### config.mk
export PLATFORM = ihp-sg13g2
export DESIGN_NAME = controlador_alu
export DESIGN_NICKNAME = d
export VERILOG_FILES = /design/src/rtl/alu_pkg.sv /design/src/rtl/validador_comando.sv /design/src/rtl/controlador_alu.sv
export SDC_FILE = /design/constraint.sdc
export NUM_CORES = 1
export LEC_CHECK = 0
export BUFFER_PORTS_ARGS = -buffer_cell sg13g2_buf_2
export CORE_AREA = 20 20 96 99
export DETAILED_ROUTE_END_ITERATION = 8
export DIE_AREA = 0 0 116 119
export SLEW_MARGIN = 20
export SYNTH_ARGS = -nofsm -noshare
export SYNTH_HDL_FRONTEND = slang
export SYNTH_HIERARCHICAL = 1
export SYNTH_SLANG_ARGS = --single-unit
### constraint.sdc
create_clock -name reloj -period 2.5 [get_ports reloj]
set_input_delay 0.75 -clock reloj [delete_from_list [all_inputs] [get_ports reloj]]
set_output_delay 0.75 -clock reloj [all_outputs]
set_load 0.02 [all_outputs]
### src/rtl/alu_pkg.sv
// Shared types for the ALU command sequencer: opcodes, sequencer states and flag bit positions.
package alu_pkg;

    typedef enum logic [3:0] {
        OP_SUMA  = 4'd0,
        OP_RESTA = 4'd1,
        OP_MULT  = 4'd2,
        OP_DIV   = 4'd3,
        OP_MOD   = 4'd4,
        OP_AND   = 4'd5,
        OP_OR    = 4'd6,
        OP_XOR   = 4'd7,
        OP_SHL   = 4'd8,
        OP_SHR   = 4'd9
    } opcode_e;

    typedef enum logic [1:0] {
        INACTIVO,
        ESPERA,
        RESPUESTA
    } estado_e;

    localparam int unsigned BANDERA_NEGATIVO = 3;
    localparam int unsigned BANDERA_CERO     = 2;
    localparam int unsigned BANDERA_ACARREO  = 1;
    localparam int unsigned BANDERA_DESBORDE = 0;

    localparam logic [3:0] OPCODE_MAX = 4'd9;

endpackage

### src/rtl/validador_comando.sv
// Combinational screen for commands the ALU must never see: undefined opcodes and x/0, x%0.
module validador_comando
    import alu_pkg::*;
#(
    parameter int unsigned ancho = 3
) (
    input  logic [3:0]     i_seleccion,
    input  logic [ancho:0] i_operandoB,
    output logic           o_invalido
);

    logic w_es_division;

    always_comb begin
        w_es_division = (i_seleccion == 4'(OP_DIV)) || (i_seleccion == 4'(OP_MOD));
        o_invalido    = (i_seleccion > OPCODE_MAX) || (w_es_division && (i_operandoB == '0));
    end

endmodule

### src/rtl/controlador_alu.sv
// Valid/ready sequencer driving a combinational ALU, waiting LATENCIA cycles, returning the result.
// Define ALU_ACUMULADOR_EN to add an accumulator that can replace operand A.
module controlador_alu
    import alu_pkg::*;
#(
    parameter int unsigned ancho    = 3,
    parameter int unsigned LATENCIA = 1
) (
    input  logic           reloj,
    input  logic           reset,
    input  logic           cmd_valido,
    output logic           cmd_listo,
    input  logic [3:0]     cmd_seleccion,
    input  logic [ancho:0] cmd_operandoA,
    input  logic [ancho:0] cmd_operandoB,
`ifdef ALU_ACUMULADOR_EN
    input  logic           cmd_usar_acumulador,
`endif
    output logic [ancho:0] alu_operandoA,
    output logic [ancho:0] alu_operandoB,
    output logic [3:0]     alu_seleccion,
    input  logic [ancho:0] alu_resultado,
    input  logic [3:0]     alu_banderas,
    output logic           rsp_valido,
    input  logic           rsp_listo,
    output logic [ancho:0] rsp_resultado,
    output logic [3:0]     rsp_banderas,
    output logic           rsp_error,
    output logic           ocupado
);

    if (LATENCIA < 1) begin : g_latencia_invalida
        $error("controlador_alu: LATENCIA must be at least 1");
    end

    localparam int unsigned CW = (LATENCIA > 1) ? $clog2(LATENCIA) : 1;

    estado_e        r_estado;
    estado_e        w_estado_d;
    logic [CW-1:0]  r_cuenta;
    logic [ancho:0] r_alu_a;
    logic [ancho:0] r_alu_b;
    logic [3:0]     r_alu_sel;
    logic [ancho:0] r_rsp_res;
    logic [3:0]     r_rsp_ban;
    logic           r_rsp_err;
    logic           w_invalido;
    logic           w_acepta;
    logic           w_captura;
    logic [ancho:0] w_operandoA;

`ifdef ALU_ACUMULADOR_EN
    logic [ancho:0] r_acumulador;
    assign w_operandoA = cmd_usar_acumulador ? r_acumulador : cmd_operandoA;
`else
    assign w_operandoA = cmd_operandoA;
`endif

    validador_comando #(
        .ancho (ancho)
    ) u_validador (
        .i_seleccion (cmd_seleccion),
        .i_operandoB (cmd_operandoB),
        .o_invalido  (w_invalido)
    );

    assign w_acepta  = (r_estado == INACTIVO) && cmd_valido;
    assign w_captura = (r_estado == ESPERA) && (r_cuenta == '0);

    always_comb begin
        w_estado_d = r_estado;
        unique case (r_estado)
            INACTIVO:  if (cmd_valido) w_estado_d = w_invalido ? RESPUESTA : ESPERA;
            ESPERA:    if (r_cuenta == '0) w_estado_d = RESPUESTA;
            RESPUESTA: if (rsp_listo) w_estado_d = INACTIVO;
            default:   w_estado_d = INACTIVO;
        endcase
    end

    always_ff @(posedge reloj or posedge reset) begin
        if (reset) begin
            r_estado <= INACTIVO;
        end else begin
            r_estado <= w_estado_d;
        end
    end

    always_ff @(posedge reloj or posedge reset) begin
        if (reset) begin
            r_cuenta  <= '0;
            r_alu_a   <= '0;
            r_alu_b   <= '0;
            r_alu_sel <= '0;
            r_rsp_res <= '0;
            r_rsp_ban <= '0;
            r_rsp_err <= 1'b0;
        end else begin
            // Rejected commands leave the ALU drive untouched.
            if (w_acepta && !w_invalido) begin
                r_alu_a   <= w_operandoA;
                r_alu_b   <= cmd_operandoB;
                r_alu_sel <= cmd_seleccion;
                r_cuenta  <= CW'(LATENCIA - 1);
            end else if ((r_estado == ESPERA) && (r_cuenta != '0)) begin
                r_cuenta <= r_cuenta - CW'(1);
            end

            if (w_acepta && w_invalido) begin
                r_rsp_res <= '0;
                r_rsp_ban <= '0;
                r_rsp_err <= 1'b1;
            end else if (w_captura) begin
                r_rsp_res <= alu_resultado;
                r_rsp_ban <= alu_banderas;
                r_rsp_err <= 1'b0;
            end
        end
    end

`ifdef ALU_ACUMULADOR_EN
    always_ff @(posedge reloj or posedge reset) begin
        if (reset) begin
            r_acumulador <= '0;
        end else if (w_captura) begin
            r_acumulador <= alu_resultado;
        end
    end
`endif

    assign cmd_listo     = (r_estado == INACTIVO);
    assign ocupado       = (r_estado != INACTIVO);
    assign rsp_valido    = (r_estado == RESPUESTA);
    assign alu_operandoA = r_alu_a;
    assign alu_operandoB = r_alu_b;
    assign alu_seleccion = r_alu_sel;
    assign rsp_resultado = r_rsp_res;
    assign rsp_banderas  = r_rsp_ban;
    assign rsp_error     = r_rsp_err;

endmodule

== After elaboration in Yosys (flattened, before gate mapping) ==
Cells that the tools add are included.
W data, S select, Z words.
Storage, ports and cells
  latch bits: 0
  bits in read-only memories: 0
  memories kept: 0
  input bits: 24
  register bits after elaboration: 24
  bits in writable memories: 0
Cells by class
  add/subtract/negate cells: 1
  $mul: 0
  order comparisons: 1
  div/mod/pow operators: 0
  multiplexer cells: 13
  shift operators: 0
  reductions and logical operators: 15
  bitwise gates (word level): 1
  equality and inequality tests: 7
Operator list (count)
  $mux W4: 4
  $mux W2: 4
  $logic_and A1 B1 Y1: 6
  $pmux W2 S3: 1
  $reduce_bool A2 Y1: 3
  $eq A4 B2 Y1 const B: 1
  $eq A4 B3 Y1 const B: 1
  $gt A4 B4 Y1 const B: 1
  $logic_not A4 Y1: 1
  $mux W1: 4
  $ne A2 B2 Y1 const B: 2
  $reduce_and A3 Y1: 1
  $eq A2 B1 Y1 const B: 1
  $eq A2 B2 Y1 const B: 1
  $logic_not A2 Y1: 1
  $logic_or A1 B1 Y1: 2
  $ne A2 B1 Y1 const B: 1
  $logic_not A1 Y1: 1
  $not A1 Y1: 1
  $sub A1 B1 Y1 const B: 1

== Depth between registers and ports, before layout ==
Gate-level depths: netlist of run 1.
  depth in word-level cells: 7
  mapped depth: 7
  mapped depth without buffers: 6

== By module ==
Netlist of run 1, hierarchy kept.
By module, submodules not included
  controlador_alu: area each 1861.5 um^2, times used 1, cells an instance 82
  validador_comando: area each 78.0 um^2, times used 1, cells an instance 7

== Worst setup path before layout of run 1 ==
OpenSTA, ideal clock, no wires.
  path kind: input to register
  from: input cmd_operandoB[3]
  to: register r_alu_a[2] (netlist: alu_operandoA[2])
  path slack: 924 ps
  data required time: 2378 ps
  path buffers: 2
  arrival time: 1454 ps
  stages: 7
  path through: nor4_2 -> nor2_1 -> nor3_2 -> nand3b_1 -> buf_4 -> buf_16 -> mux2_1
On the way
  word-level cells in the longest chain between the ends: 5
RTL lines
  from (decl): RTL line controlador_alu.sv:15  | input logic [ancho:0] cmd_operandoB,
  $logic_not A4 Y1: RTL line validador_comando.sv:16  | o_invalido = (i_seleccion > OPCODE_MAX) || (w_es_division && (i_operandoB == '0));
  $logic_and A1 B1 Y1: RTL line validador_comando.sv:16
  $logic_or A1 B1 Y1: RTL line validador_comando.sv:16
  named net w_invalido: RTL line controlador_alu.sv:47  | logic w_invalido;
  $logic_not A1 Y1: RTL line controlador_alu.sv:99  | if (w_acepta && !w_invalido) begin
  $logic_and A1 B1 Y1: RTL line controlador_alu.sv:99
  to (signal assigned): RTL line controlador_alu.sv:100  | r_alu_a <= w_operandoA;
  to (decl): RTL line controlador_alu.sv:41  | logic [ancho:0] r_alu_a;
The timed path passes the listed nets, and every way through them passes these cells.
A chain may end at the register's enable or synchronous reset.

== Worst setup path after layout of run 1 ==
  from: input cmd_seleccion[0]
  to: register r_alu_b[1] (netlist: alu_operandoB[1])
On the way
  word-level cells in the longest chain between the ends: 6
RTL lines
  from (decl): RTL line controlador_alu.sv:13  | input logic [3:0] cmd_seleccion,
  parallel branches: the longest is 3 deep, another holds $gt A4 B4 Y1
  $logic_or A1 B1 Y1 *: RTL line validador_comando.sv:16
  named net w_invalido: RTL line controlador_alu.sv:47
  $logic_not A1 Y1 *: RTL line controlador_alu.sv:99
  $logic_and A1 B1 Y1 *: RTL line controlador_alu.sv:99
  to (signal assigned): RTL line controlador_alu.sv:101  | r_alu_b <= cmd_operandoB;
  to (decl): RTL line controlador_alu.sv:42  | logic [ancho:0] r_alu_b;
Mark *: on every way through the listed nets, which the timed path passes.

==> metrics.txt, run 1 <==
clk sinks 24; Synth Instances 89; number of synthesized register bits 24; most frequent cells in the layout 48 x buf_2, 24 x dfrbpq_1, 10 x o21ai_1, 9 x a21oi_1; crit path launch type input pin; CTS Root Cell buf_4; Total Routed Length 4.168 mm; Cell Rows 20; Max Freq approximately 600 MHz; HPWL after DPL 3.556 mm; fraction of layout cells with a size suffix above 1 between 40% and 50%; initial antenna violation count 0; LEAKAGE 0.2188 uW; commonest non-fill, non-tap cell in the layout buf_2; fin area 2422 um^2; area share of and/or/nand/nor cells after synthesis 12.25%; placed cell area 2350 um^2; yosys warns 4; via count 824; Compound-Gate Fraction of Synth Area 10.10%; endpoints failing hold 0; DRC 0; WL per Instance 28.74 um; # diodes 0; post-synthesis mux area share 11.60%; port bufs 47; antenna-violating nets left 0; Crit Path Max Fanout 8; Die ar. about 14000 um^2; first-pass GRT wire length 6.357 mm; Clock Latency Late Sink 0.18 ns; IO Count 48; hold depth 1; Seq/Total Area, Yosys 60.62%; XOR/XNOR Fraction of Synth Area 0%; global-route usage over all layers roughly 4.3%; pins over their fanout limit 0; Crit path arrival time around 1.7 ns; Unique masters post-synth 23; Die X 116 um; Slew Viols, Final 0; clk slew on worst S/H paths around 0.04 ns; Longest Clk Path Bufs 2; Final TNS setup 0 ns; grt ovf 0; n_taps 0; core box area 5734 um^2; vias in the first global route roughly 930; RSZ-0062 raised after global routing false; max-cap violation count 0; syn nets approximately 110; die height 119 um; area grow syn2layout 24.88%; hold buffer count at CTS 0; Worst Skew 0.002475 ns; Setup Buffers After CTS 0; Final min period 1.667 ns; nets 171; Avg Inst Size Synth 21.79 um^2; Initial Util 33.83%; TritonCTS Buffers 5; PD cells 562.7 nW/um^2; GP Congestion 0.5821; crit path kind input pin to register; Final Setup Violations 0; final core occ 42.25%; H-tree depth 2; Initial DRT Pass Iterations 3; initial DRC count 17; combinational family with the most area after synthesis simple AND/OR/NAND/NOR gates; DR vias/cell about 5.7; Worst R2R Path Depth 4; synthesized area 1940 um^2; Post-CTS Resized 0; Hold WC Path Type register to register; Max rail drop VDD 2.780 mV; worst slew pin tran 0.3160 ns; CTS tree done; largest net degree at the start of global routing 9; status finished, final reports clean; final worst-path cycle share 66.68%; CP required 2.57 ns; Worst setup EP type register; relative slew slack 87.40%
cells by family (layout without fill, tap and decap cells):
logic type      after synthesis  in the layout
mux                          12             12
flops                        24             24
compound gates               21             21
buf+inv                       9             65
simple gates                 23             23
power by group:
group,switching [uW],internal (uW)
Clock,71.7,73.6
Combinational,219,199
Sequential,60.6,739
per-stage QoR:
| stage | cells | total power, uW | hold WS (ns) | setup slack [ns] |
|---|---|---|---|---|
| finish | 145 | 1363 | 0.3112 | 0.8329 |
| global route | 145 | 1426 | 0.3292 | 0.7423 |
| CTS | 145 | 1381 | 0.3155 | 0.8238 |
| detailed placement | 140 | 1236 | 0.3038 | 0.6211 |
| global placement | 140 | 1223 | 0.2957 | 0.6576 |
| floorplan | 89 | 1056 | 0.3075 | 0.9243 |
path summary, 6_finish.rpt:
check                                         from                      endpoint  slack [ns]
setup reg to reg           r_estado[1]$_DFFE_PP0P_  alu_operandoB[1]$_DFFE_PP0P_        1.35
min in group asynchronous                    reset       r_estado[1]$_DFFE_PP0P_        0.88
hold reg to reg              rsp_error$_DFFE_PP0P_         rsp_error$_DFFE_PP0P_        0.31
setup / recovery                  cmd_seleccion[0]  alu_operandoB[1]$_DFFE_PP0P_        0.83
hold / removal               rsp_error$_DFFE_PP0P_         rsp_error$_DFFE_PP0P_        0.31
max in group asynchronous                    reset  rsp_resultado[1]$_DFFE_PP0P_        1.15
area by class of cell:
type,count,area [um^2]
multi-input combinational,56,658.6
inverter,4,21.77
fill,363,3311
timing repair buffer,56,493.5
sequential,24,1176
clock buffer,5,72.58
routing by layer:
metal	part of all wire [%]	wire length [um]	GRT usage, %
Metal3	52	2186	7.767
Metal5	0	0	0
Metal2	47	1963	9.544
Metal4	0.43	18	0
flip-flops by register name, summed over array words and instances, names as in the netlist:
| name | count |
|---|---|
| alu_operandoA | 4 |
| alu_operandoB | 4 |
| alu_seleccion | 4 |
| rsp_banderas | 4 |
| rsp_resultado | 4 |
| r_estado | 2 |
| r_cuenta | 1 |
| rsp_error | 1 |
Yosys cell counts:
cell type | n | share of area [%]
a21oi_1 | 9 | 4.2
buf_16 | 1 | 2.3
buf_2 | 1 | 0.47
nor2_1 | 2 | 0.75
nor2_2 | 1 | 0.56
nand3_1 | 8 | 3.7
mux2_2 | 4 | 4.1
buf_1 | 2 | 0.75
nand2b_1 | 2 | 0.94
dfrbpq_1 | 24 | 61
buf_4 | 1 | 0.75
nand3b_1 | 1 | 0.65
nor2b_1 | 2 | 0.94
nor3_2 | 1 | 0.84
and3_1 | 2 | 1.3
nor2b_2 | 1 | 0.65
inv_1 | 4 | 1.1
a21o_1 | 1 | 0.65
nor4_2 | 1 | 1.1
a22oi_1 | 1 | 0.56
o21ai_1 | 10 | 4.7
mux2_1 | 8 | 7.5
nand2_1 | 2 | 0.75
critical path, cell delays in order:
cell	delay, ns
buf_2	0.06
nand2b_1	0.08
a21oi_1	0.09
nor3_2	0.07
nand3b_1	0.30
buf_2	0.23
mux2_2	0.16
Power figures use the tool's default switching activity.
==> run 2, diff against run 1 <==
Clock period 2.5 ns to 1.7 ns, I/O delays scaled along.
==> metrics.txt, run 2 (same netlist as run 1, synthesis figures left out) <==
Clk pwr share 10.7% (about the same); Die X 116 um (unchanged); LEAKAGE 0.2173 uW (was 0.2188 uW); Cell Int Power 1487 uW (was 1011 uW); WHS 0.3106 ns (was 0.3112 ns); Initial DRT Pass Iterations 4 (was 3); GR Layer Usage Metal2 9.791% (was 9.544%); Crit Path Max Fanout 6 (was 8); Cell Rows 20 (unchanged); crit path launch type input pin (unchanged); fraction of layout cells with a size suffix above 1 41.10% (was 42.07%); Initial Util 33.83% (unchanged); crit path max-delay cell type mux2_2 (was nand3b_1); initial DRC count 57 (was 17); HPWL after DPL 3.568 mm (was 3.556 mm); Metal3 usage 7.741% (was 7.767%); power share of the sequential group 58.7% (was 58.6%); commonest non-fill, non-tap cell in the layout buf_2 (unchanged); Worst Skew 0.001862 ns (was 0.002475 ns); Final Non-Filler Cells 146 (was 145); final core occ 42.34% (was 42.25%); DRC 0 (unchanged); CP required 1.77 ns (was 2.57 ns); crit path kind input pin to register (unchanged); Post-CTS Resized 0 (unchanged); RSZ-0062 raised after global routing false (unchanged); sw frac 25.86% (was 25.78%); routing usage on Metal4 0% (unchanged); largest net degree at the start of global routing 9 (unchanged); max-cap violation count 0 (unchanged); worst slew pin tran 0.2241 ns (was 0.3160 ns); multi-input logic area 658.6 um^2 (unchanged); Die ar. 13800 um^2 (unchanged); global-route usage over all layers 4.325% (was 4.280%); CTS tree done (unchanged); Setup Buffers After CTS 0 (unchanged); endpoints failing hold 0 (unchanged); status finished, final reports clean (unchanged); CTS Root Cell buf_4 (unchanged); nets 172 (was 171); first-pass GRT wire length 6.285 mm (was 6.357 mm); Slew Viols, Final 0 (unchanged); Crit path arrival time 1.44 ns (was 1.73 ns); most crowded layer after global routing Metal2 (unchanged); relative slew slack 91.06% (was 87.40%); sequential cell area 1176 um^2 (unchanged); WL Metal2 1.928 mm (was 1.963 mm); Worst setup EP type register (unchanged); hold buffer count at CTS 0 (unchanged); area grow syn2layout 25.16% (was 24.88%); total power 2007 uW (was 1363 uW); Hold WC Path Type register to register (unchanged); Total Routed Length 4.165 mm (was 4.168 mm); WL per Instance 28.53 um (was 28.74 um); DR vias/cell 5.740 (was 5.683); n_taps 0 (unchanged); Combinational Power Share 30.5% (was 30.7%); worst path cell trace buf_2 -> nor4_2 -> nor2_1 -> nor3_2 -> nand3b_1 -> buf_1 -> mux2_2 (was buf_2 -> nand2b_1 -> a21oi_1 -> nor3_2 -> nand3b_1 -> buf_2 -> mux2_2); # diodes 0 (unchanged); vias in the first global route 927 (was 934); via count 838 (was 824); core box area 5734 um^2 (unchanged); port bufs 47 (unchanged); Clock Latency Late Sink 0.18 ns (about the same); Final TNS setup 0 ns (unchanged); most frequent cells in the layout 47 x buf_2, 24 x dfrbpq_1, 10 x o21ai_1, 10 x buf_1, 9 x a21oi_1 (was 48 x buf_2, 24 x dfrbpq_1, 10 x o21ai_1, 9 x a21oi_1); clk slew on worst S/H paths 0.04 ns (about the same); Psw 519.0 uW (was 351.4 uW); Max rail drop VDD 5.198 mV (was 2.780 mV); final worst-path cycle share between 80 and 90%; FILL cells 361 (was 363); Metal3 wire length 2.193 mm (was 2.186 mm); Final Setup Violations 0 (unchanged); pins over their fanout limit 0 (unchanged); Final min period 1.365 ns; CP max stage delay 0.21 ns (was 0.30 ns); grt ovf 0 (unchanged); Longest Clk Path Bufs 2 (unchanged); die height 119 um (unchanged); Max Freq 732.5 MHz; PD cells 826.6 nW/um^2 (was 562.7 nW/um^2); GP Congestion 0.5579 (was 0.5821); placed insts 141 (was 140); initial antenna violation count 0 (unchanged); clk sinks 24 (unchanged); antenna-violating nets left 0 (unchanged); H-tree depth 2 (unchanged); WL Metal4 43 um (was 18 um); IO Count 48 (unchanged); TritonCTS Buffers 5 (unchanged)
[run 2: power groups by stage]
stage	Sequential [uW]	Combinational [uW]	Clock, uW
2_1_floorplan	1290	261	0
3_3_place_gp	1190	618	0
6_report	1180	613	215
4_1_cts	1190	628	225
5_1_grt	1200	667	243
3_5_place_dp	1190	633	0
[run 2: layout make-up]
class	instances	share of cell area, %
sequential	24	48.43
timing repair buffer	57	20.55
multi-input combinational	56	27.13
clock buffer	5	2.990
inverter	4	0.8969
[run 2: worst max-delay path, delay by kind of cell]
| family | cells | cell delay, ns |
|---|---|---|
| buffers and inverters | 2 | 0.25 |
| multiplexers | 1 | 0.21 |
| AND/OR/NAND/NOR | 4 | 0.46 |
[run 2: worst paths after layout]
kind,endpoint,cells after the start,start,slack (ns)
worst min-delay path,rsp_resultado[0]$_DFFE_PP0P_,2,rsp_resultado[0]$_DFFE_PP0P_,0.31
max in group asynchronous,r_estado[1]$_DFFE_PP0P_,3,reset,0.74
worst max-delay path,alu_operandoB[1]$_DFFE_PP0P_,7,cmd_operandoB[3],0.33
worst max register to register,alu_operandoB[1]$_DFFE_PP0P_,4,r_estado[1]$_DFFE_PP0P_,0.68
worst min register to register,rsp_resultado[0]$_DFFE_PP0P_,2,rsp_resultado[0]$_DFFE_PP0P_,0.31
min in group asynchronous,rsp_resultado[3]$_DFFE_PP0P_,2,reset,0.67
[run 2: through the flow]
step                      setup slack, ns  cell area [um^2]
after global routing               0.2835              2428
after global placement             0.1841              2355
after CTS                          0.3474              2428
after detailed placement           0.1441              2355
after floorplan                    0.3643              1940
final                              0.3348              2428
[run 2: layer usage]
layer / vias to the layer above / share of wire [%]
Metal2: 379 / 46
Metal1: 451 / -
Metal4: 0 / 1.0
Metal3: 8 / 53
Metal5: - / 0
==> run 3, diff against run 2 <==
Settings changed: ABC_AREA from default to 1, CORE_AREA 20 20 96 99 to 20 20 99 102, DIE_AREA 0 0 116 119 to 0 0 119 122.
Clock period 1.7 ns to 1.4 ns, I/O delays scaled along.
==> metrics.txt, run 3 <==
Worst R2R Path Depth 6 (was 4); Initial Util 35.09% (was 33.83%); CP required 1.47 ns (was 1.77 ns); Die ar. 14520 um^2 (was 13800 um^2); cell with the most instances after synthesis nand2_1 (was dfrbpq_1); n_taps 0 (unchanged); Worst Skew 0.003948 ns (was 0.001862 ns); HPWL after DPL 3.646 mm (was 3.568 mm); final worst-path cycle share 82.87%; GP Congestion 0.5041 (was 0.5579); largest net degree at the start of global routing 9 (unchanged); WL per Instance 22.04 um (was 28.53 um); synthesized area 2088 um^2 (was 1940 um^2); Crit Path Max Fanout 6 (unchanged); placed insts 192 (was 141); Final TNS setup 0 ns (unchanged); Clock Latency Late Sink 0.19 ns (was 0.18 ns); Post-CTS Resized 0 (unchanged); endpoints failing hold 0 (unchanged); commonest non-fill, non-tap cell in the layout buf_2 (unchanged); reg2reg end rsp_resultado[1]$_DFFE_PP0P_ (was alu_operandoB[1]$_DFFE_PP0P_); hold buffer count at CTS 0 (unchanged); top area cells in the synthesized netlist dfrbpq_1 56%, nand2_1 16%, nand4_1 6.3% (was dfrbpq_1 61%, mux2_1 7.5%, o21ai_1 4.7%); Unique masters post-synth 16 (was 23); Crit path arrival time 1.23 ns (was 1.44 ns); syn nets 161 (was 113); # diodes 0 (unchanged); crit path launch type input pin (unchanged); LEAKAGE 0.2158 uW (was 0.2173 uW); R2R Path Start r_estado[0]$_DFFE_PP0P_ (was r_estado[1]$_DFFE_PP0P_); Synth Instances 137 (was 89); H-tree depth 2 (unchanged); initial DRC count 38 (was 57); Max rail drop VDD 8.504 mV (was 5.198 mV); area grow syn2layout 26.59% (was 25.16%); IO Count 48 (unchanged); Total Routed Length 4.342 mm (was 4.165 mm); Worst setup EP type register (unchanged); CP bufs+invs 4 (was 2); via count 963 (was 838); Main synth FF type dfrbpq_1 (unchanged); pins over their fanout limit 0 (unchanged); DR vias/cell 4.888 (was 5.740); antenna-violating nets left 0 (unchanged); port bufs 47 (unchanged); first-pass GRT wire length 6.724 mm (was 6.285 mm); core box area 5951 um^2 (was 5734 um^2); PD cells 934.4 nW/um^2 (was 826.6 nW/um^2); yosys warns 4 (unchanged); vias in the first global route 1015 (was 927); Die X 119 um (was 116 um); Avg Inst Size Synth 15.24 um^2 (was 21.79 um^2); Final Non-Filler Cells 197 (was 146); nets 223 (was 172); CTS tree done (unchanged); status finished, final reports clean (unchanged); Seq/Total Area, Yosys 56.30% (was 60.62%); reg2reg setup slack 0.41 ns (was 0.68 ns); crit path kind input pin to register (unchanged); Critical Path Source cmd_seleccion[0] (was cmd_operandoB[3]); FILL cells 394 (was 361); Slew Viols, Final 0 (unchanged); number of synthesized register bits 24 (unchanged); initial antenna violation count 0 (unchanged); dominant cell type by area after synthesis dfrbpq_1 (unchanged); DRC 0 (unchanged); CTS Root Cell buf_4 (unchanged); Critical Path Sink alu_operandoA[0]$_DFFE_PP0P_ (was alu_operandoB[1]$_DFFE_PP0P_); grt ovf 0 (unchanged); TritonCTS Buffers 5 (unchanged); die height 122 um (was 119 um); Crit path depth 12 (was 7); total power 2470 uW (was 2007 uW); most frequent cells in the layout 51 x buf_2, 45 x nand2_1, 24 x dfrbpq_1, 16 x inv_1, 12 x nand4_1 (was 47 x buf_2, 24 x dfrbpq_1, 10 x o21ai_1, 10 x buf_1, 9 x a21oi_1); Cell Rows 20 (unchanged); worst slew pin tran 0.2248 ns (was 0.2241 ns); commonest cells in the netlist 45 x nand2_1, 24 x dfrbpq_1, 16 x inv_1 (was 24 x dfrbpq_1, 10 x o21ai_1, 9 x a21oi_1); Longest Clk Path Bufs 2 (unchanged); fraction of layout cells with a size suffix above 1 31.47% (was 41.10%); RSZ-0062 raised after global routing false (unchanged); Final Setup Violations 0 (unchanged); clk sinks 24 (unchanged); Final min period 1.160 ns; Max Freq 861.9 MHz; Hold WC Path Type register to register (unchanged); CP most frequent cell nand2_1; crit path max-delay cell type nand3_1 (was mux2_2); worst path cell trace buf_2 -> inv_2 -> nand2_1 -> nand2_1 -> nor2_1 -> nor2b_1 -> nor2b_1 -> inv_1 -> nand3_1 -> buf_2 -> nand2_1 -> nand2_1 (was buf_2 -> nor4_2 -> nor2_1 -> nor3_2 -> nand3b_1 -> buf_1 -> mux2_2); max-cap violation count 0 (unchanged); clk slew on worst S/H paths 0.04 ns (about the same); global-route usage over all layers 4.389% (was 4.325%); Initial DRT Pass Iterations 4 (unchanged); Setup Buffers After CTS 0 (unchanged); Crit path max-delay family simple AND/OR/NAND/NOR gates (unchanged); Yosys top cell area share 56.30% (was 60.62%); relative slew slack 91.04% (was 91.06%); CP max stage delay 0.21 ns (about the same)
run 3: changes by cell type in the layout (fill, tap and decap cells not counted), sizes merged, moves of 2 or more:
| cell | previous run | this run |
|---|---|---|
| a21oi | 9 | 0 |
| and3 | 2 | 0 |
| buf | 62 | 66 |
| inv | 4 | 17 |
| mux2 | 12 | 0 |
| nand2 | 2 | 45 |
| nand2b | 2 | 9 |
| nand3 | 8 | 5 |
| nand4 | 0 | 12 |
| nor2 | 3 | 6 |
| nor2b | 3 | 10 |
| o21ai | 10 | 1 |
run 3: kinds of logic after synthesis:
| logic type | share of synthesized area [%] |
|---|---|
| buf+inv | 7.037 |
| compound gates | 0.4344 |
| simple gates | 36.23 |
| flops | 56.30 |
run 3: per-layer routing:
| layer | track usage, % | vias up | wire length [um] |
|---|---|---|---|
| Metal4 | 0 | 0 | 36 |
| Metal2 | 12.93 | 394 | 2798 |
| Metal5 | 0 | - | 0 |
| Metal1 | - | 565 | - |
| Metal3 | 5.715 | 4 | 1508 |
run 3: how the worst min path moves through the flow:
stage / start / to / slack (ns) / cells past startpoint
detailed placement: alu_seleccion[0]$_DFFE_PP0P_ / alu_seleccion[0]$_DFFE_PP0P_ / 0.28 / 2
floorplan: r_cuenta$_DFFE_PP0P_ / r_cuenta$_DFFE_PP0P_ / 0.28 / 2
global route: alu_seleccion[0]$_DFFE_PP0P_ / alu_seleccion[0]$_DFFE_PP0P_ / 0.31 / 2
finish: alu_seleccion[0]$_DFFE_PP0P_ / alu_seleccion[0]$_DFFE_PP0P_ / 0.29 / 2
CTS: alu_seleccion[0]$_DFFE_PP0P_ / alu_seleccion[0]$_DFFE_PP0P_ / 0.29 / 2
global placement: alu_operandoA[1]$_DFFE_PP0P_ / alu_operandoA[1]$_DFFE_PP0P_ / 0.28 / 2
run 3: worst reg2reg max path: cells and delay by family, from the launching register on:
family | cells | stage delay, ns
simple gates | 4 | 0.35
buf+inv | 2 | 0.31
flops | 1 | 0.22
run 3: layout make-up:
cell class	instances	area [um^2]	share of cell area, %
Multi-Input combinational cell	90	765.7	28.96
Clock buffer	5	72.58	2.745
Inverter	17	94.35	3.569
Sequential cell	24	1176	44.47
Timing Repair Buffer	61	535.2	20.25
run 3: power by group:
group | switching, uW | internal (uW)
clock network | 135 | 132
logic | 467 | 314
registers | 97.1 | 1330
run 3: metrics by stage:
stage               utilization [%]  instance area [um^2]  setup WS (ns)  hold slack (ns)
floorplan                         -                  2088         0.2653           0.2844
global placement              43.20                  2571        0.09260           0.2774
detailed placement            43.20                  2571        0.03421           0.2791
CTS                           44.42                  2644         0.2369           0.2916
global route                  44.42                  2644        0.07835           0.3054
finish                        44.42                  2644         0.2398           0.2892
